## config.mk

```make
export PLATFORM = asap7
export DESIGN_NAME = tdm_demux4
export DESIGN_NICKNAME = d
export VERILOG_FILES = /design/src/rtl/tdm_demux4_pkg.sv /design/src/rtl/tdm_ch_shift.sv /design/src/rtl/tdm_demux4.sv
export SDC_FILE = /design/constraint.sdc
export NUM_CORES = 1
export LEC_CHECK = 0
export ABC_AREA = 1
export BUFFER_PORTS_ARGS = -buffer_cell BUFx3_ASAP7_75t_R
export CAP_MARGIN = 20
export CORE_AREA = 2 2 16.4 16.6
export CORNER = TC
export DETAILED_ROUTE_END_ITERATION = 12
export DIE_AREA = 0 0 18.4 18.6
export GPL_TIMING_DRIVEN = 0
export PLACE_DENSITY = 0.39
export SYNTH_ARGS = -nofsm -noshare
export SYNTH_HDL_FRONTEND = slang
export SYNTH_HIERARCHICAL = 1
export SYNTH_MINIMUM_KEEP_SIZE = 0
export SYNTH_SLANG_ARGS = --single-unit
```

## constraint.sdc

```tcl
# times in ps, capacitances in fF
create_clock -name clk -period 885 [get_ports clk]
set_clock_uncertainty 15 [all_clocks]
set_input_delay 88.5 -clock clk [delete_from_list [all_inputs] [get_ports clk]]
set_output_delay 88.5 -clock clk [all_outputs]
set_load 0.5 [all_outputs]
```

## src/rtl/tdm_demux4_pkg.sv

```systemverilog
// Shared TDM link definitions (slot count, slot index width, framer state codes)
// used by both ends of the link, plus small slot arithmetic helpers.
package tdm_demux4_pkg;

    localparam int TDM_SLOTS  = 4;
    localparam int TDM_SLOT_W = 2;

    typedef enum logic {
        ST_HUNT   = 1'b0,
        ST_LOCKED = 1'b1
    } state_t;

    typedef logic [TDM_SLOT_W-1:0] slot_t;

    localparam slot_t SLOT_FIRST = slot_t'(0);
    localparam slot_t SLOT_LAST  = slot_t'(TDM_SLOTS - 1);

    function automatic slot_t next_slot(input slot_t s);
        return s + slot_t'(1);
    endfunction

endpackage

```

## src/rtl/tdm_ch_shift.sv

```systemverilog
// Per-channel MSB-first deserializer. A clear coinciding with a shift loads
// the incoming bit into an otherwise empty register (realign-and-accept).
module tdm_ch_shift #(
    parameter int WIDTH = 8
) (
    input  logic             clk,
    input  logic             rst,
    input  logic             clr,
    input  logic             shift,
    input  logic             din,
    output logic [WIDTH-1:0] q
);

    always_ff @(posedge clk) begin
        if (rst) begin
            q <= '0;
        end else if (clr) begin
            q <= shift ? {{(WIDTH-1){1'b0}}, din} : '0;
        end else if (shift) begin
            q <= {q[WIDTH-2:0], din};
        end
    end

endmodule

```

## src/rtl/tdm_demux4.sv

```systemverilog
// Receive side of the 4-channel TDM link: frame lock, slot routing, per-channel
// latest bit and WIDTH-bit word assembly.
module tdm_demux4
    import tdm_demux4_pkg::*;
#(
    parameter int WIDTH = 8
) (
    input  logic             clk,
    input  logic             rst,
    input  logic             en,
    input  logic             frame_sync,
    input  logic             din,
    output logic [3:0]       ch_bit,
    output logic [1:0]       slot,
    output logic             locked,
    output logic             sync_err,
    output logic [WIDTH-1:0] word_out,
    output logic [1:0]       word_ch,
    output logic             word_valid
);

    localparam int CW = $clog2(WIDTH);
    localparam logic [CW-1:0] BIT_LAST = CW'(WIDTH - 1);

    state_t           state_q, state_d;
    slot_t            slot_q, slot_d;
    logic [CW-1:0]    bitcnt_q, bitcnt_d;
    logic [3:0]       ch_bit_q, ch_bit_d;
    logic             sync_err_q, sync_err_d;
    logic [WIDTH-1:0] word_out_q, word_out_d;
    slot_t            word_ch_q, word_ch_d;
    logic             word_valid_q, word_valid_d;

    logic             accept;
    logic             clr_all;
    slot_t            acc_slot;
    logic [CW-1:0]    bc_use;
    logic [WIDTH-1:0] sh_cur;
    logic [WIDTH-1:0] sh_q [TDM_SLOTS];
    logic [TDM_SLOTS-1:0] shift_en;

    for (genvar i = 0; i < TDM_SLOTS; i++) begin : g_ch
        assign shift_en[i] = accept && (acc_slot == slot_t'(i));

        tdm_ch_shift #(.WIDTH(WIDTH)) u_shift (
            .clk   (clk),
            .rst   (rst),
            .clr   (clr_all),
            .shift (shift_en[i]),
            .din   (din),
            .q     (sh_q[i])
        );
    end

    always_comb begin
        state_d      = state_q;
        slot_d       = slot_q;
        bitcnt_d     = bitcnt_q;
        ch_bit_d     = ch_bit_q;
        sync_err_d   = 1'b0;
        word_out_d   = word_out_q;
        word_ch_d    = word_ch_q;
        word_valid_d = 1'b0;
        accept       = 1'b0;
        clr_all      = 1'b0;
        acc_slot     = slot_q;
        bc_use       = bitcnt_q;
        sh_cur       = '0;

        if (en) begin
            case (state_q)
                ST_HUNT: begin
                    if (frame_sync) begin
                        accept   = 1'b1;
                        clr_all  = 1'b1;
                        acc_slot = SLOT_FIRST;
                        bc_use   = '0;
                        state_d  = ST_LOCKED;
                    end
                end
                ST_LOCKED: begin
                    if (slot_q == SLOT_FIRST && !frame_sync) begin
                        sync_err_d = 1'b1;
                        clr_all    = 1'b1;
                        state_d    = ST_HUNT;
                        slot_d     = SLOT_FIRST;
                        bitcnt_d   = '0;
                    end else if (slot_q != SLOT_FIRST && frame_sync) begin
                        // Early marker: realign so this sample starts a fresh frame 0.
                        sync_err_d = 1'b1;
                        clr_all    = 1'b1;
                        accept     = 1'b1;
                        acc_slot   = SLOT_FIRST;
                        bc_use     = '0;
                    end else begin
                        accept = 1'b1;
                    end
                end
                default: state_d = ST_HUNT;
            endcase
        end

        if (accept) begin
            sh_cur             = clr_all ? '0 : sh_q[acc_slot];
            ch_bit_d[acc_slot] = din;
            if (bc_use == BIT_LAST) begin
                word_out_d   = {sh_cur[WIDTH-2:0], din};
                word_ch_d    = acc_slot;
                word_valid_d = 1'b1;
            end
            slot_d = next_slot(acc_slot);
            if (acc_slot == SLOT_LAST) begin
                bitcnt_d = (bc_use == BIT_LAST) ? '0 : bc_use + 1'b1;
            end else begin
                bitcnt_d = bc_use;
            end
        end
    end

    always_ff @(posedge clk) begin
        if (rst) begin
            state_q      <= ST_HUNT;
            slot_q       <= SLOT_FIRST;
            bitcnt_q     <= '0;
            ch_bit_q     <= '0;
            sync_err_q   <= 1'b0;
            word_out_q   <= '0;
            word_ch_q    <= SLOT_FIRST;
            word_valid_q <= 1'b0;
        end else begin
            state_q      <= state_d;
            slot_q       <= slot_d;
            bitcnt_q     <= bitcnt_d;
            ch_bit_q     <= ch_bit_d;
            sync_err_q   <= sync_err_d;
            word_out_q   <= word_out_d;
            word_ch_q    <= word_ch_d;
            word_valid_q <= word_valid_d;
        end
    end

    assign ch_bit     = ch_bit_q;
    assign slot       = slot_q;
    assign locked     = (state_q == ST_LOCKED);
    assign sync_err   = sync_err_q;
    assign word_out   = word_out_q;
    assign word_ch    = word_ch_q;
    assign word_valid = word_valid_q;

endmodule
```

## asap7_excerpts/config.mk

```make
# From asap7/config.mk (excerpt)
# A value set with ?= is a default, which the design's own settings replace.
export DONT_USE_CELLS          = *x1p*_ASAP7* *xp*_ASAP7*
export DONT_USE_CELLS          += SDF* ICG*
export IO_PLACER_H             ?= M4
export IO_PLACER_V             ?= M5
export PLACE_DENSITY ?= 0.60
export MIN_ROUTING_LAYER       ?= M2
export MIN_CLK_ROUTING_LAYER   ?= M4
export MAX_ROUTING_LAYER       ?= M7
```

## asap7_excerpts/tech.lef

```lef
# From asap7/lef/asap7_tech_1x_201209.lef (excerpt)
LAYER M1
  TYPE ROUTING ;
  DIRECTION VERTICAL ;
  PITCH 0.036 ;
  WIDTH 0.018 ;
END M1
LAYER M2
  TYPE ROUTING ;
  DIRECTION HORIZONTAL ;
  WIDTH 0.018 ;
  PITCH 0.045 0.036 ;
END M2
LAYER M3
  TYPE ROUTING ;
  DIRECTION VERTICAL ;
  PITCH 0.036 ;
  WIDTH 0.018 ;
END M3
LAYER M4
  TYPE ROUTING ;
  DIRECTION HORIZONTAL ;
  PITCH 0.048 ;
  WIDTH 0.024 ;
END M4
LAYER M5
  TYPE ROUTING ;
  DIRECTION VERTICAL ;
  PITCH 0.048 ;
  WIDTH 0.024 ;
END M5
LAYER M6
  TYPE ROUTING ;
  DIRECTION HORIZONTAL ;
  PITCH 0.064 ;
  WIDTH 0.032 ;
END M6
LAYER M7
  TYPE ROUTING ;
  DIRECTION VERTICAL ;
  PITCH 0.064 ;
  WIDTH 0.032 ;
  TYPE ROUTING ;
  DIRECTION VERTICAL ;
END M7
# From asap7/lef/asap7sc7p5t_28_R_1x_220121a.lef (excerpt)
SITE asap7sc7p5t
  CLASS CORE ;
  SIZE 0.054 BY 0.270 ;
END asap7sc7p5t
```

## asap7_excerpts/setRC.tcl

```tcl
# From asap7/setRC.tcl (excerpt)
# Resistance in kohm and capacitance in fF, per um of wire. Final timing uses extracted values instead.
set_layer_rc -layer M2 -resistance 4.62311E-02 -capacitance 1.84542E-01
set_layer_rc -layer M3 -resistance 3.63251E-02 -capacitance 1.53955E-01
set_layer_rc -layer M4 -resistance 2.03083E-02 -capacitance 1.89434E-01
set_layer_rc -layer M5 -resistance 1.93005E-02 -capacitance 1.71593E-01
set_layer_rc -layer M6 -resistance 1.18619E-02 -capacitance 1.76146E-01
set_layer_rc -layer M7 -resistance 1.25311E-02 -capacitance 1.47030E-01
set_wire_rc -signal -resistance 3.23151E-02 -capacitance 1.73323E-01
set_wire_rc -clock -resistance 5.13971E-02 -capacitance 1.44549E-01
```

## asap7_excerpts/cells.lib

```liberty
/* Excerpt of the cell library that the flow read, with its values unchanged. It holds, for a
   selection of cell families, the type with the most total area after synthesis (run 1). It also
   covers part of the worst setup path after layout (run 1). Some of that path's arcs have their
   delay table, in full. The other tables are samples, cut to their first index points. Units and
   nominal conditions, the same in each file, are given once. Everything else is left out. */
/* asap7/lib/NLDM/asap7sc7p5t_AO_RVT_TT_nldm_211120.lib.gz */
library (asap7sc7p5t_AO_RVT_TT_nldm_211120) {
  delay_model : table_lookup;
  capacitive_load_unit (1,ff);
  leakage_power_unit : "1pW";
  time_unit : "1ps";
  voltage_unit : "1V";
  nom_temperature : 25;
  nom_voltage : 0.7;
  operating_conditions (PVT_0P7V_25C) {
    process : 1;
    temperature : 25;
    voltage : 0.7;
  }
  lu_table_template (delay_template_7x7_x1) {
    variable_1 : input_net_transition;
    variable_2 : total_output_net_capacitance;
  }
  cell (AO21x1_ASAP7_75t_R) {
    area : 0.08748;
    pin (Y) {
      direction : output;
      function : "(A1 * A2) + (B)";
      timing () {
        related_pin : "A2";
        timing_sense : positive_unate;
        timing_type : combinational;
        cell_fall (delay_template_7x7_x1) {
          index_1 ("5, 10, 20, 40, 80, 160, 320");
          index_2 ("0.72, 1.44, 2.88, 5.76, 11.52, 23.04, 46.08");
          values ( \
            "18.8993, 21.9158, 27.1458, 36.7926, 55.5609, 92.9036, 167.492", \
            "20.3209, 23.341, 28.467, 38.1198, 56.8965, 94.2451, 168.837", \
            "23.3386, 26.3504, 31.5679, 41.2373, 60.0472, 97.4092, 171.982", \
            "28.2761, 31.4172, 36.8163, 46.514, 65.2414, 102.576, 177.176", \
            "35.1346, 38.3814, 43.853, 53.7463, 72.7057, 110.02, 184.604", \
            "44.605, 48.0888, 53.7249, 63.6852, 82.6602, 120.276, 195.039", \
            "57.8188, 61.7924, 67.9445, 78.1838, 97.1148, 134.594, 209.28" \
          );
        }
      }
    }
    pin (A1) {
      direction : input;
      capacitance : 0.556025;
    }
    pin (A2) {
      direction : input;
      capacitance : 0.57002;
    }
    pin (B) {
      direction : input;
      capacitance : 0.570737;
    }
  }
  cell (AOI21x1_ASAP7_75t_R) {
    area : 0.11664;
    leakage_power () {
      value : 126.959;
    }
    pin (Y) {
      direction : output;
      function : "(!A1 * !B) + (!A2 * !B)";
    }
    pin (A1) {
      direction : input;
      capacitance : 1.11252;
    }
    pin (A2) {
      direction : input;
      capacitance : 0.963289;
    }
    pin (B) {
      direction : input;
      capacitance : 1.13437;
    }
  }
}
/* asap7/lib/NLDM/asap7sc7p5t_SEQ_RVT_TT_nldm_220123.lib */
library (asap7sc7p5t_SEQ_RVT_TT_nldm_220123) {
  power_lut_template (passive_power_template_7x1) {
    variable_1 : input_transition_time;
  }
  cell (DFFHQNx1_ASAP7_75t_R) {
    area : 0.2916;
    leakage_power () {
      value : 229.737;
    }
    pin (QN) {
      direction : output;
      function : "IQN";
    }
    pin (CLK) {
      direction : input;
      capacitance : 0.474736;
      internal_power () {
        when : "(!D * !QN)";
        fall_power (passive_power_template_7x1) {
          index_1 ("5, 10, 20");
          values ( \
            "0.573837, 0.570405, 0.564506" \
          );
        }
      }
    }
    pin (D) {
      direction : input;
      capacitance : 0.558822;
    }
    ff (IQN,IQNN) {
      clocked_on : "CLK";
      next_state : "!D";
    }
  }
}
/* asap7/lib/NLDM/asap7sc7p5t_SIMPLE_RVT_TT_nldm_211120.lib.gz */
library (asap7sc7p5t_SIMPLE_RVT_TT_nldm_211120) {
  lu_table_template (delay_template_7x7_x1) {
    variable_1 : input_net_transition;
    variable_2 : total_output_net_capacitance;
  }
  cell (NAND2x1_ASAP7_75t_R) {
    area : 0.08748;
    leakage_power () {
      value : 91.2355;
    }
    pin (Y) {
      direction : output;
      function : "(!A) + (!B)";
    }
    pin (A) {
      direction : input;
      capacitance : 0.990183;
    }
    pin (B) {
      direction : input;
      capacitance : 0.990331;
    }
  }
  cell (NOR2x1_ASAP7_75t_R) {
    area : 0.08748;
    pin (Y) {
      direction : output;
      function : "(!A * !B)";
      timing () {
        related_pin : "B";
        timing_sense : negative_unate;
        timing_type : combinational;
        cell_fall (delay_template_7x7_x1) {
          index_1 ("5, 10, 20, 40, 80, 160, 320");
          index_2 ("0.72, 1.44, 2.88, 5.76, 11.52, 23.04, 46.08");
          values ( \
            "7.43746, 9.9339, 14.7059, 24.0768, 42.7838, 80.1094, 154.764", \
            "9.06089, 11.5417, 16.4448, 25.7787, 44.5342, 81.8424, 156.466", \
            "11.6821, 14.8341, 19.867, 29.299, 48.0189, 85.2409, 159.968", \
            "15.2783, 19.5744, 26.2043, 36.3938, 55.0684, 92.5107, 166.811", \
            "20.1884, 25.9605, 35.1044, 48.7026, 69.7167, 107.044, 181.205", \
            "26.9752, 34.8514, 47.2917, 66.0905, 94.0984, 135.964, 210.14", \
            "36.3657, 47.0843, 63.6853, 89.4632, 127.108, 184.665, 268.804" \
          );
        }
      }
    }
    pin (A) {
      direction : input;
      capacitance : 1.00136;
    }
    pin (B) {
      direction : input;
      capacitance : 1.01718;
    }
  }
}
```

### Word-level counts from Yosys, hierarchy flattened

Index checks and enable logic that the tools add are counted.

| storage, ports and cells | value |
|---|---|
| flip-flop bits (word level) | 54 |
| output and inout port bits | 19 |
| word-level logic and storage cells | 95 |

| cells by class | value |
|---|---|
| $add $sub $neg | 2 |
| order comparisons | 3 |
| equality and inequality tests | 4 |
| muxes and demuxes | 48 |
| bitwise logic cells | 4 |
| reduce and logical (&&, ||, !) cells | 22 |

Operators by type and width:

| cell | count |
|---|---|
| $mux W8 | 8 |
| $mux W3 | 10 |
| $mux W7 | 3 |
| $bmux W8 S2 | 1 |
| $mux W2 | 8 |
| $reduce_bool A2 Y1 | 8 |
| $mux W1 | 12 |
| $logic_and A1 B1 Y1 | 7 |
| $pmux W3 S2 | 1 |
| $bwmux W4 | 1 |
| $eq A2 B2 Y1 const B | 2 |
| $logic_not A2 Y1 | 2 |
| $pmux W1 S2 | 2 |
| $pmux W2 S2 | 1 |
| $add A3 B1 Y3 const B | 1 |
| $eq A3 B3 Y1 const B | 1 |
| $ge A3 B3 Y1 const B | 1 |
| $lt A2 B3 Y1 const B | 1 |
| $not A1 Y1 | 3 |
| $not A2 Y3 | 1 |
| $reduce_and A3 Y1 | 1 |
| $reduce_or A3 Y1 | 1 |
| $add A2 B1 Y2 const B | 1 |
| $demux W1 S2 | 1 |
| 5 further kinds | 5 |

### Logic depth before layout (Yosys ltp)

Gate-level depths: netlist (run 1).

| logic depth | value |
|---|---|
| word-level depth | 11 |
| gate-level depth with buffers | 10 |

### By module

The synthesis (run 1) kept the hierarchy.

By module, submodules not included:

| module | times used | cells each | area each (µm²) |
|---|---|---|---|
| tdm_ch_shift | 4 | 52 | 6.196 |
| tdm_demux4 | 1 | 191 | 22.089 |

### Worst setup path after synthesis (run 1)

OpenSTA, ideal clock, no wires.

| timing path | value |
|---|---|
| kind | input to register |
| start | input en |
| end | register g_ch[3].u_shift.q[0] |
| arrival time | 286.2 ps |
| required time | 849.8 ps |
| path slack | 563.7 ps |
| stages on the path | 9 |
| path buffers | 2 |
| path through | AND2x4 > BUFx12f > NOR2x2 > NOR2x2 > INVx1 > NOR2x1 > BUFx6f > AO21x1 > NOR2x1 |

| between the ends | value |
|---|---|
| word-level cells in the longest chain between the ends | 5 |
| elaborated cells between the ends (all ways) | 8 |
| those cells by class | eq/ne (1); mux (5); reduce/logical (2) |

Ends and longest elaborated chain:

| what | RTL line | text |
|---|---|---|
| start, declared | tdm_demux4.sv:10 | `input logic en,` |
| $mux W2 | tdm_demux4.sv:70 | `if (en) begin` |
| $eq A2 B2 Y1 | tdm_demux4.sv:43 | `assign shift_en[i] = accept && (acc_slot == slot_t'(i));` |
| $logic_and A1 B1 Y1 (*) | tdm_demux4.sv:43 |  |
| via shift_en[3] | tdm_demux4.sv:40 | `logic [TDM_SLOTS-1:0] shift_en;` |
| $mux W1 | tdm_ch_shift.sv:18 | `q <= shift ? {{(WIDTH-1){1'b0}}, din} : '0;` |
| $mux W8 | tdm_ch_shift.sv:17 | `end else if (clr) begin` |
| end signal, assigned | tdm_ch_shift.sv:18 |  |
| end signal, assigned | tdm_ch_shift.sv:20 | `q <= {q[WIDTH-2:0], din};` |
| end, declared | tdm_ch_shift.sv:11 | `output logic [WIDTH-1:0] q` |

The timed path passes the listed nets; every way through them passes the cells marked *.
A chain may end at the register's enable or synchronous reset.

### Worst setup path after layout (run 1)

| timing path | value |
|---|---|
| start | register state_q, in the netlist locked |
| end | register g_ch[3].u_shift.q[0] |

| between the ends | value |
|---|---|
| word-level cells in the longest chain between the ends | 7 |
| elaborated cells between the ends (all ways) | 12 |
| those cells by class | eq/ne (1); mux (8); bitwise (1); reduce/logical (2) |

Ends and longest elaborated chain:

| what | RTL line | text |
|---|---|---|
| start, declared | tdm_demux4.sv:25 | `state_t state_q, state_d;` |
| start signal, assigned | tdm_demux4.sv:131 | `state_q <= state_d;` |
| $not A1 Y1 (no line) | - |  |
| $pmux W2 S2 | tdm_demux4.sv:71 | `case (state_q)` |
| $mux W2 | tdm_demux4.sv:70 |  |
| $eq A2 B2 Y1 | tdm_demux4.sv:43 |  |
| $logic_and A1 B1 Y1 (*) | tdm_demux4.sv:43 |  |
| via shift_en[3] | tdm_demux4.sv:40 |  |
| $mux W1 | tdm_ch_shift.sv:18 |  |
| $mux W8 | tdm_ch_shift.sv:17 |  |

Marked as above.

### Cells and area after synthesis (run 1), for the excerpt's cell types

Instances and area:

| cell type | count | total area (µm²) |
|---|---|---|
| DFFHQNx1 | 54 | 15.746 |
| NAND2x1 | 71 | 6.211 |
| AOI21x1 | 44 | 5.132 |
| NOR2x1 | 50 | 4.374 |
| AO21x1 | 25 | 2.187 |
| other types (22) | 155 | 13.224 |
| total | 399 | 46.875 |

### Worst setup path after layout (run 1), arc by arc

Extracted parasitics: loads include the wires, and delays are computed at the effective capacitance, not at the whole load.

| start of the path | value |
|---|---|
| kind | register to register |
| launch clock arrival | 60.9 ps |

Arcs:

| cell type | arc | edges | wire delay to the input (ps) | slew at the input (ps) | fanout | output load (fF) | cell delay (ps) | arrival at the output (ps) |
|---|---|---|---|---|---|---|---|---|
| DFFHQNx1 | CLK->QN | rise->rise | 0.0 | 30.4 | 5 | 4.92 | 76.6 | 137.5 |
| NOR2x1 | A->Y | rise->fall | 0.3 | 56.2 | 3 | 3.99 | 36.1 | 173.9 |
| NOR2x2 | B->Y | fall->rise | 0.6 | 42.0 | 6 | 7.55 | 31.8 | 206.2 |
| NOR2x2 | B->Y | rise->fall | 0.4 | 43.7 | 9 | 7.21 | 29.3 | 236.0 |
| INVx1 | A->Y | fall->rise | 1.4 | 35.7 | 4 | 3.77 | 30.2 | 267.5 |
| NOR2x1 | B->Y | rise->fall | 0.4 | 40.7 | 2 | 4.40 | 31.1 | 299.0 |
| BUFx6f | A->Y | fall->fall | 1.4 | 47.6 | 9 | 10.00 | 33.6 | 334.0 |
| AO21x1 | A2->Y | fall->fall | 0.4 | 18.5 | 1 | 1.09 | 24.4 | 358.8 |
| NOR2x1 | B->Y | fall->rise | 0.1 | 12.3 | 1 | 0.75 | 10.4 | 369.3 |

| at the end point | value |
|---|---|
| arrival time | 369.4 ps |
| required time | 919.4 ps |
| path slack | 550.0 ps |

==> results.py, run 1 <==
metrics = {
    "run_status": {
        "outcome": "completed",
    },
    "job": {
        "maxCapViolations": 0,
    },
    "clock_network": {
        "cts_root_buffer": "BUFx4_ASAP7_75t_R",
        "cts_tree": "built",
        "cts.htree.levels": 2,
        "cts.sinks": 50,
        "clkTransAtPathRegs_ps": 30,
        "cts_setup_buffers": 0,
        "post_cts_hold_buffer_count": 0,
        "cts_resized": 0,
        "tritoncts.num_buffers": 5,
        "clockBufferDepth": 2,
        "clk-insertion-delay-late_ps": 61,
    },
    "route": {
        "m3_length_um": 436,
        "wl_m4_um": 36,
        "vias": 2793,
        "drtIter0Drc": 37,
        "post_drt_wl_per_cell_um": 1.790,
        "wl_m2_um": 419,
        "detail_route.first_pass.iterations": 2,
        "detail_route.wirelength_um": 922,
        "route.antenna.remaining_nets": 0,
        "detail_route.drc_violations": 0,
        "detail_route.vias_per_cell": 5.423,
    },
    "grt": {
        "gr-total-overflow": 0,
        "grtUsageTotal": 0.03365,
        "grt_max_degree": 16,
        "grt_first_pass_wirelength_um": 1442,
        "first_global_vias": 2718,
    },
    "sta": {
        "timing.final.crit_period_ps": 335.0,
        "relative_max_transition_margin": 0.7996,
        "max_freq_ghz": 2.985,
        "maxSlewViolCount": 0,
        "setup_viol_count_final": 0,
        "post-route-period-util": 0.3785,
        "hold_viol": 0,
        "grt_setup_unrepaired": "false",
        "finalSetupTns_ps": 0,
        "timing_worst_slew_pin_value_ps": 64.13,
    },
    "power_and_ir_drop": {
        "power-per-cell-area_nw_per_um2": 2808,
        "post-layout-total-power_mw": 0.1422,
        "ir_worst_vdd_v": 0.0007196,
        "leakage_nw": 47.70,
    },
    "setup_path": {
        "worst_ep_arrival_time_ps": 369,
        "r2r-start": "locked",
        "cp-end-kind": "flip-flop",
        "cp_slowest_cell": "DFFHQNx1_ASAP7_75t_R",
        "timing.critical_path.from": "locked",
        "crit_required_ps": 919,
        "biggest_cell_delay_along_the_critical_path_ps": 77,
        "setup.reg_to_reg.worst_slack_ps": 550,
        "setup.worst_path.class": "flip-flop to flip-flop",
        "critPathMostFrequentCell": "NOR2x1_ASAP7_75t_R",
        "critical_path.reg2reg.endpoint": "g_ch[3].u_shift/q[0]",
        "worst-path-max-fanout": 9,
        "cp-endpoint": "g_ch[3].u_shift/q[0]",
        "crit_path_start_kind": "flip-flop",
        "ff2ff_path_depth": 8,
        "crit_chain": "NOR2x1 -> NOR2x2 -> NOR2x2 -> INVx1 -> NOR2x1 -> BUFx6f -> AO21x1 -> NOR2x1",
    },
    "layout": {
        "layout-area-overhead-vs-synth_pct": 14.16,
        "fillerInstances": 949,
        "most_frequent_cells_in_the_layout": "NAND2x1_ASAP7_75t_R (63), INVx1_ASAP7_75t_R (61), NOR2x1_ASAP7_75t_R (50), DFFHQNx1_ASAP7_75t_R (50), AOI21x1_ASAP7_75t_R (40)",
        "multi_input_area_um2": 23.27,
        "num_antenna_cells": 0,
        "final_core_util": 0.2473,
        "sequential_cell_area_um2": 14.58,
        "drive_gt1_frac": 0.2249,
        "final_net_count": 413,
        "mostFrequentLayoutCell": "NAND2x1_ASAP7_75t_R",
    },
    "floorplanning": {
        "die_area_um2": 342.2,
        "row_count": 53,
        "initial_utilization": 0.2167,
        "ioPinCount": 24,
        "die_h_um": 18.60,
        "chipWidth_um": 18.40,
        "core_region_area_um2": 204.8,
    },
    "synth": {
        "syn_inst": 379,
        "syn_nets": 384,
        "post_synth_instance_area_um2": 44.37,
        "yosys_warnings": 36,
        "syn_avg_cell_area_um2": 0.1171,
    },
    "place": {
        "place.gp.congestion": 0.5329,
        "portBuffers": 22,
        "dp.final_hpwl_um": 716.3,
    },
    "worst_hold_path": {
        "worst_hold_path_type": "input pin to flip-flop",
    },
}
[per-stage QoR]
step                cells  hold slack (ps)  cell area [µm²]  worst slack (ps)
global route          515            19.92            50.65             539.6
floorplan             379            49.16            44.37             564.6
detailed placement    507            52.30            49.38             514.3
finish                515            23.38            50.65             550.0
global placement      507            52.30            49.38             515.2
CTS                   515            20.00            50.65             546.9
[sequential cells by signal, summed over array words and instances (netlist names)]
register,cells
g_ch.u_shift/q,28
word_out,8
ch_bit,4
bitcnt_q,3
slot,2
word_ch,2
locked,1
sync_err,1
word_valid,1
[cell type report]
cell class,instances,share of cell area
timing repair buffer,22,0.03800
multi-input combinational,232,0.4594
inverter,73,0.06649
tap,106,0.06102
clock buffer,8,0.02504
buffer,24,0.06218
sequential,50,0.2879
[where the power goes]
part / switching (mW) / internal, mW / leakage (nW) / total [mW]
sequential: 0.000583 / 0.0672 / 11.0 / 0.0678
combinational: 0.0142 / 0.00860 / 35.0 / 0.0228
clock: 0.0233 / 0.0283 / 1.76 / 0.0516
total: 0.0381 / 0.104 / 47.7 / 0.142
[critical path: cells and delay by family (launching register included)]
| kind | cells | cell delay [ps] |
|---|---|---|
| AOI/OAI and AO/OA | 1 | 24 |
| DFF | 1 | 77 |
| and+or+nand+nor | 5 | 139 |
| buffers and inverters | 2 | 64 |
[worst min-delay path by stage]
stage / startpoint / endpoint / slack [ps] / cells past startpoint
floorplan: word_ch[0] / word_ch[0] / 49 / 2
global placement: word_ch[0] / word_ch[0] / 52 / 2
detailed placement: word_out[0] / word_out[0] / 52 / 2
CTS: rst / bitcnt_q[1] / 20 / 2
global route: rst / bitcnt_q[1] / 20 / 2
finish: rst / bitcnt_q[0] / 23 / 2
[metal layers]
layer | vias up | track usage | part of all wire
M1 | 1205 | - | -
M2 | 1508 | 0.07810 | 0.45
M3 | 56 | 0.06375 | 0.47
M4 | 24 | 0.01161 | 0.039
M5 | 0 | 0.01058 | 0.033
M6 | 0 | 0 | 0
M7 | - | 0 | 0
Note: power is estimated with default switching activity, not from simulation.
==> run 2, diff against run 1 <==
--- a/config.mk
+++ b/config.mk
@@ -13,7 +13,7 @@
 export DETAILED_ROUTE_END_ITERATION = 12
 export DIE_AREA = 0 0 18.4 18.6
 export GPL_TIMING_DRIVEN = 0
-export PLACE_DENSITY = 0.39
+export PLACE_DENSITY = 0.41
 export SYNTH_ARGS = -nofsm -noshare
 export SYNTH_HDL_FRONTEND = slang
 export SYNTH_HIERARCHICAL = 1
==> constraint.sdc (replaced) <==
# times in ps, capacitances in fF
create_clock -name clk -period 270 [get_ports clk]
set_clock_uncertainty 15 [all_clocks]
set_input_delay 27 -clock clk [delete_from_list [all_inputs] [get_ports clk]]
set_output_delay 27 -clock clk [all_outputs]
set_load 0.5 [all_outputs]
==> run 2 against run 1 <==
Effect of this change: the flow now finishes with violations (negative hold slack, negative setup slack); first-iteration DRC count is 65% lower; routed wire length is 1.3% higher; combinational power grew to 3.9 times the previous value; via count is 3.5% higher; final cell count is 6.6% higher; cell area is 8.1% higher; sequential cell count stayed put; worst hold slack worse by 60 ps; sequential power grew to 3.3 times the previous value; critical endpoint is now g_ch[3].u_shift/q[1]; largest cell class unchanged.
==> results.py, run 2 (synthesized netlist as in run 1, its figures left out) <==
metrics = {
    "run_status": {
        "outcome": "finished, violations left",
        "violations": "negative hold slack, negative setup slack",
    },
    "place": {
        "place.gp.congestion": 0.5241,
        "portBuffers": 22,
        "dp.final_hpwl_um": 708.1,
        "post-place-ws_ps": -41.42,
        "dp.cells": 507,
    },
    "route": {
        "detail_route.drc_violations": 0,
        "post_drt_wl_per_cell_um": 1.701,
        "drtIter0Drc": 13,
        "route.antenna.remaining_nets": 0,
        "detail_route.vias_per_cell": 5.264,
        "vias": 2890,
        "detail_route.first_pass.iterations": 4,
        "detail_route.wirelength_um": 934,
    },
    "layout": {
        "stdcell_count": 549,
        "drive_gt1_frac": 0.3228,
        "num_antenna_cells": 0,
        "largest_register_ff_count": 28,
        "most_frequent_cells_in_the_layout": "INVx1_ASAP7_75t_R (59), NAND2x1_ASAP7_75t_R (54), DFFHQNx1_ASAP7_75t_R (50)",
        "mostFrequentLayoutCell": "INVx1_ASAP7_75t_R",
        "layout-area-overhead-vs-synth_pct": 23.36,
        "final_net_count": 447,
        "largest_register": "g_ch.u_shift/q",
        "final_core_util": 0.2673,
        "fillerInstances": 942,
    },
    "floorplanning": {
        "die_h_um": 18.60,
        "core_region_area_um2": 204.8,
        "ioPinCount": 24,
        "row_count": 53,
        "die_area_um2": 342.2,
        "initial_utilization": 0.2167,
        "chipWidth_um": 18.40,
    },
    "job": {
        "maxCapViolations": 0,
    },
    "clock_network": {
        "cts_tree": "built",
        "tritoncts.num_buffers": 5,
        "cts.sinks": 50,
        "clkTransAtPathRegs_ps": 29,
        "cts.htree.levels": 2,
        "clk-insertion-delay-late_ps": 60,
        "clockBufferDepth": 2,
        "cts_root_buffer": "BUFx4_ASAP7_75t_R",
    },
    "grt": {
        "grt_first_pass_wirelength_um": 1464,
        "gr-total-overflow": 0,
        "grtUsageTotal": 0.03363,
        "grt_max_degree": 15,
        "first_global_vias": 2812,
    },
    "worst_hold_path": {
        "holdCritStartpoint": "rst",
        "worst_hold_path_type": "input pin to flip-flop",
    },
    "sta": {
        "timing_worst_slew_pin_value_ps": 65.04,
        "maxSlewViolCount": 0,
        "max_freq_ghz": 3.648,
        "grt_setup_unrepaired": "true",
        "hold_viol": 13,
        "post-route-period-util": 1.015,
        "setup_ws_ps": -4.101,
        "setup_viol_count_final": 18,
        "timing.final.crit_period_ps": 274.1,
        "relative_max_transition_margin": 0.7967,
        "hold_slack_final_ps": -36.90,
    },
    "setup_path": {
        "timing.critical_path.from": "slot[1]",
        "crit_required_ps": 303,
        "worst_ep_arrival_time_ps": 307,
        "setup.worst_path.class": "flip-flop to flip-flop",
        "cp-end-kind": "flip-flop",
        "crit_path_start_kind": "flip-flop",
        "r2r-start": "slot[1]",
        "worst-path-max-fanout": 7,
    },
    "power_and_ir_drop": {
        "post-layout-total-power_mw": 0.4389,
        "power-per-cell-area_nw_per_um2": 8018,
        "leakage_nw": 55.09,
        "ir_worst_vdd_v": 0.001946,
    },
}
[run 2: cell count changes in the layout (fill, tap and decap cells not counted), sizes merged]
cell / before / now
BUF: 54 / 88
[run 2: metrics by stage]
step / TNS [ps] / area, µm² / hold WS (ps)
after floorplan: -258.5 / 44.79 / 16.54
after global placement: -1345 / 49.81 / 30.51
after detailed placement: -1278 / 49.81 / 30.81
after CTS: -49.93 / 52.85 / -39.05
after global routing: -245.5 / 54.73 / -40.36
final: -43.60 / 54.73 / -36.90
[run 2: power breakdown]
group / total, mW / switching (mW) / internal (mW)
clock network: 0.128 / 0.0737 / 0.0540
logic: 0.0891 / 0.0512 / 0.0379
registers: 0.222 / 0.00158 / 0.220
[run 2: critical path: stages (launching register included)]
cell and delay, ps:
DFFHQNx1_ASAP7_75t_R 67, NAND2x2_ASAP7_75t_R 19, XOR2x2_ASAP7_75t_R 38, INVx2_ASAP7_75t_R 7, OA21x2_ASAP7_75t_R 34, BUFx6f_ASAP7_75t_R 28, NOR2x2_ASAP7_75t_R 22, NAND2x1_ASAP7_75t_R 14
AOI21x1_ASAP7_75t_R 12
[run 2: cell type report]
type                       count  area, µm²  area share
clock buffer                   8     0.8602     0.01572
inverter                      73      3.426     0.06260
tap                          106      3.091     0.05647
buffer                        23      3.426     0.06260
timing repair buffer          57      5.205     0.09510
sequential                    50      14.58      0.2664
multi-input combinational    232      24.14      0.4411
[run 2: worst paths after layout]
| check | endpoint | slack [ps] | cells past startpoint |
|---|---|---|---|
| worst min-delay path | g_ch[0].u_shift/q[5] | -37 | 2 |
| worst max register to register | g_ch[3].u_shift/q[1] | -4 | 8 |
| worst min register to register | g_ch[1].u_shift/q[6] | 51 | 3 |
| worst max-delay path | g_ch[3].u_shift/q[1] | -4 | 8 |
[run 2: what timing repair did]
item | 4_1_cts | 5_1_grt
pin swaps | 45 | 16
endpoints found under the setup margin | 45 | 37
setup buffers | 9 | 9
gates resized for setup | 12 | 21
cloned | 2 | 2
endpoints found under the hold margin | 40 | 14
hold buffers | 12 | 1
[run 2: per-layer routing]
metal  wire length (µm)  vias to the layer above  track usage
M6                    0                        0            0
M4                   42                       21      0.01048
M1                    -                     1273            -
M7                    0                        -            0
M5                   32                        0      0.01128
M3                  450                       66      0.06514
M2                  409                     1530      0.07678
==> run 3, diff against run 2 <==
--- a/config.mk
+++ b/config.mk
@@ -5,13 +5,12 @@
 export SDC_FILE = /design/constraint.sdc
 export NUM_CORES = 1
 export LEC_CHECK = 0
-export ABC_AREA = 1
 export BUFFER_PORTS_ARGS = -buffer_cell BUFx3_ASAP7_75t_R
 export CAP_MARGIN = 20
-export CORE_AREA = 2 2 16.4 16.6
+export CORE_AREA = 2 2 15.4 15.6
 export CORNER = TC
 export DETAILED_ROUTE_END_ITERATION = 12
-export DIE_AREA = 0 0 18.4 18.6
+export DIE_AREA = 0 0 17.4 17.6
 export GPL_TIMING_DRIVEN = 0
 export PLACE_DENSITY = 0.41
 export SYNTH_ARGS = -nofsm -noshare
==> run 3 against run 2 <==
Effect of this change: synthesized cell count shrank 18%; sequential cell count stayed put; die area is 11% lower; largest cell class unchanged; clock power grew 10%; largest power group unchanged; the run ends with negative setup slack unresolved; fmax decreased by 2.6%; first-iteration DRC count rose to 3.8 times the previous value; highest routed layer unchanged; register-to-register slack got worse by 7 ps; core utilization fell by 0.92 points.
==> results.py, run 3 <==
metrics = {
    "setup_path": {
        "setup.worst_path.class": "flip-flop to flip-flop",
        "worst-path-buf-inv": 4,
        "cp-end-kind": "flip-flop",
        "setup.reg_to_reg.worst_slack_ps": -11,
        "biggest_cell_delay_along_the_critical_path_ps": 61,
        "worst_ep_arrival_time_ps": 323,
        "r2r-start": "slot[0]",
        "critPathTopFamily": "buffers and inverters",
        "worst-path-max-fanout": 6,
        "cp_slowest_cell": "DFFHQNx1_ASAP7_75t_R",
        "ff2ff_path_depth": 8,
        "crit_chain": "BUFx3 -> AO21x1 -> OR4x2 -> INVx2 -> BUFx6f -> BUFx12f -> NAND2x1 -> OA211x2",
        "crit_path_start_kind": "flip-flop",
        "critical_path.reg2reg.endpoint": "g_ch[3].u_shift/q[3]",
        "crit_required_ps": 311,
    },
    "power_and_ir_drop": {
        "ir_worst_vdd_v": 0.002127,
        "power-per-cell-area_nw_per_um2": 9144,
        "post-layout-total-power_mw": 0.4165,
        "leakage_nw": 46.76,
    },
    "layout": {
        "mostFrequentLayoutCell": "INVx1_ASAP7_75t_R",
        "most_frequent_cells_in_the_layout": "INVx1_ASAP7_75t_R (62), DFFHQNx1_ASAP7_75t_R (50), OA211x2_ASAP7_75t_R (45)",
        "stdcell_count": 451,
        "num_antenna_cells": 0,
        "largest_register_ff_count": 28,
        "final_net_count": 357,
        "drive_gt1_frac": 0.4079,
        "final_core_util": 0.2581,
        "stdcell_area_um2": 45.55,
        "layout-area-overhead-vs-synth_pct": 19.46,
        "largest_register": "g_ch.u_shift/q",
    },
    "grt": {
        "grtUsageTotal": 0.03425,
        "first_global_vias": 2397,
        "grt_first_pass_wirelength_um": 1303,
        "gr-total-overflow": 0,
        "grt_max_degree": 20,
    },
    "place": {
        "place.gp.congestion": 0.5286,
        "dp.cells": 433,
        "portBuffers": 23,
        "dp.final_hpwl_um": 620.4,
        "placedInstanceArea_um2": 43.05,
    },
    "sta": {
        "setup_viol_count_final": 32,
        "timing_worst_slew_pin_value_ps": 65.94,
        "grt_setup_unrepaired": "true",
        "setup_ws_ps": -11.44,
        "timing.final.crit_period_ps": 281.4,
        "hold_slack_final_ps": 2.083,
        "relative_max_transition_margin": 0.7939,
        "post-route-period-util": 1.042,
        "max_freq_ghz": 3.553,
        "hold_viol": 0,
        "maxSlewViolCount": 0,
    },
    "worst_hold_path": {
        "holdPathStages": 4,
        "timing.hold.worst_endpoint": "g_ch[2].u_shift/q[0]",
        "worst_hold_path_type": "input pin to flip-flop",
        "holdCritStartpoint": "din",
    },
    "clock_network": {
        "cts.sinks": 50,
        "clockBufferDepth": 2,
        "cts_tree": "built",
        "clkTransAtPathRegs_ps": 30,
        "tritoncts.num_buffers": 5,
        "clk-insertion-delay-late_ps": 61,
        "cts_root_buffer": "BUFx4_ASAP7_75t_R",
        "cts.htree.levels": 2,
    },
    "run_status": {
        "outcome": "finished, violations left",
        "violations": "negative setup slack",
    },
    "synth": {
        "syn_inst": 312,
        "post_synth_instance_area_um2": 38.13,
        "syn_avg_cell_area_um2": 0.1222,
        "yosys_warnings": 36,
        "syn_nets": 317,
    },
    "route": {
        "route.antenna.remaining_nets": 0,
        "wl_m2_um": 430,
        "wl_m4_um": 55,
        "drtIter0Drc": 49,
        "detail_route.drc_violations": 0,
        "post_drt_wl_per_cell_um": 1.880,
        "m3_length_um": 349,
        "uppermost_layer_routed": "M5",
        "detail_route.vias_per_cell": 5.874,
        "detail_route.first_pass.iterations": 4,
        "detail_route.wirelength_um": 848,
        "vias": 2649,
    },
    "floorplanning": {
        "chipWidth_um": 17.40,
        "ioPinCount": 24,
        "die_area_um2": 306.2,
        "core_region_area_um2": 176.5,
        "row_count": 49,
        "initial_utilization": 0.2161,
        "die_h_um": 17.60,
    },
    "job": {
        "maxCapViolations": 0,
    },
}
-- run 3: repair_timing --
action / in CTS / in global routing
resized for setup: 17 / 4
cloned: 1 / 2
setup endpoints to repair: 28 / 38
pin swaps: 13 / 9
hold endpoints to repair: 7 / 0
hold buffers: 4 / 0
setup buffers: 5 / 1
-- run 3: report_power, final --
| part | switching [mW] | internal [mW] | total, mW |
|---|---|---|---|
| registers | 0.00167 | 0.221 | 0.223 |
| logic | 0.0295 | 0.0233 | 0.0528 |
| clock network | 0.0746 | 0.0662 | 0.141 |
| total | 0.106 | 0.311 | 0.417 |
-- run 3: layout make-up --
cell class / instances / area (µm²)
Fill cell: 808 / 130.9
Tap cell: 98 / 2.858
Sequential cell: 50 / 14.58
Buffer: 19 / 2.552
Multi-Input combinational cell: 173 / 18.23
Inverter: 67 / 3.120
Timing Repair Buffer: 36 / 3.222
Clock buffer: 7 / 0.9185
Clock inverter: 1 / 0.07290
-- run 3: worst max-delay path by stage --
| stage | from | to | slack (ps) | cells after the start |
|---|---|---|---|---|
| floorplan | slot[0] | g_ch[1].u_shift/q[3] | 3 | 7 |
| global placement | slot[0] | g_ch[0].u_shift/q[1] | -28 | 6 |
| detailed placement | slot[0] | g_ch[3].u_shift/q[2] | -26 | 6 |
| CTS | slot[0] | g_ch[3].u_shift/q[3] | -10 | 8 |
| global route | slot[0] | g_ch[3].u_shift/q[3] | -16 | 8 |
| finish | slot[0] | g_ch[3].u_shift/q[3] | -11 | 8 |
-- run 3: through the flow --
step	setup WS (ps)	setup TNS [ps]
after floorplan	3.459	0
after global placement	-27.57	-640.1
after detailed placement	-25.63	-602.7
after CTS	-10.07	-52.02
after global routing	-16.23	-397.3
final	-11.44	-97.36
-- run 3: metal layers --
| layer | global-route usage | up-vias |
|---|---|---|
| M1 | - | 1104 |
| M2 | 0.08774 | 1447 |
| M3 | 0.05731 | 86 |
| M4 | 0.01531 | 12 |
| M5 | 0.007306 | 0 |
| M6 | 0 | 0 |
| M7 | 0 | - |
-- run 3: worst register-to-register path: cells and delay by family, from the launching register on --
family | cells | stage delay [ps]
compound gates | 2 | 63
buf+inv | 4 | 82
flops | 1 | 61
simple gates | 2 | 56
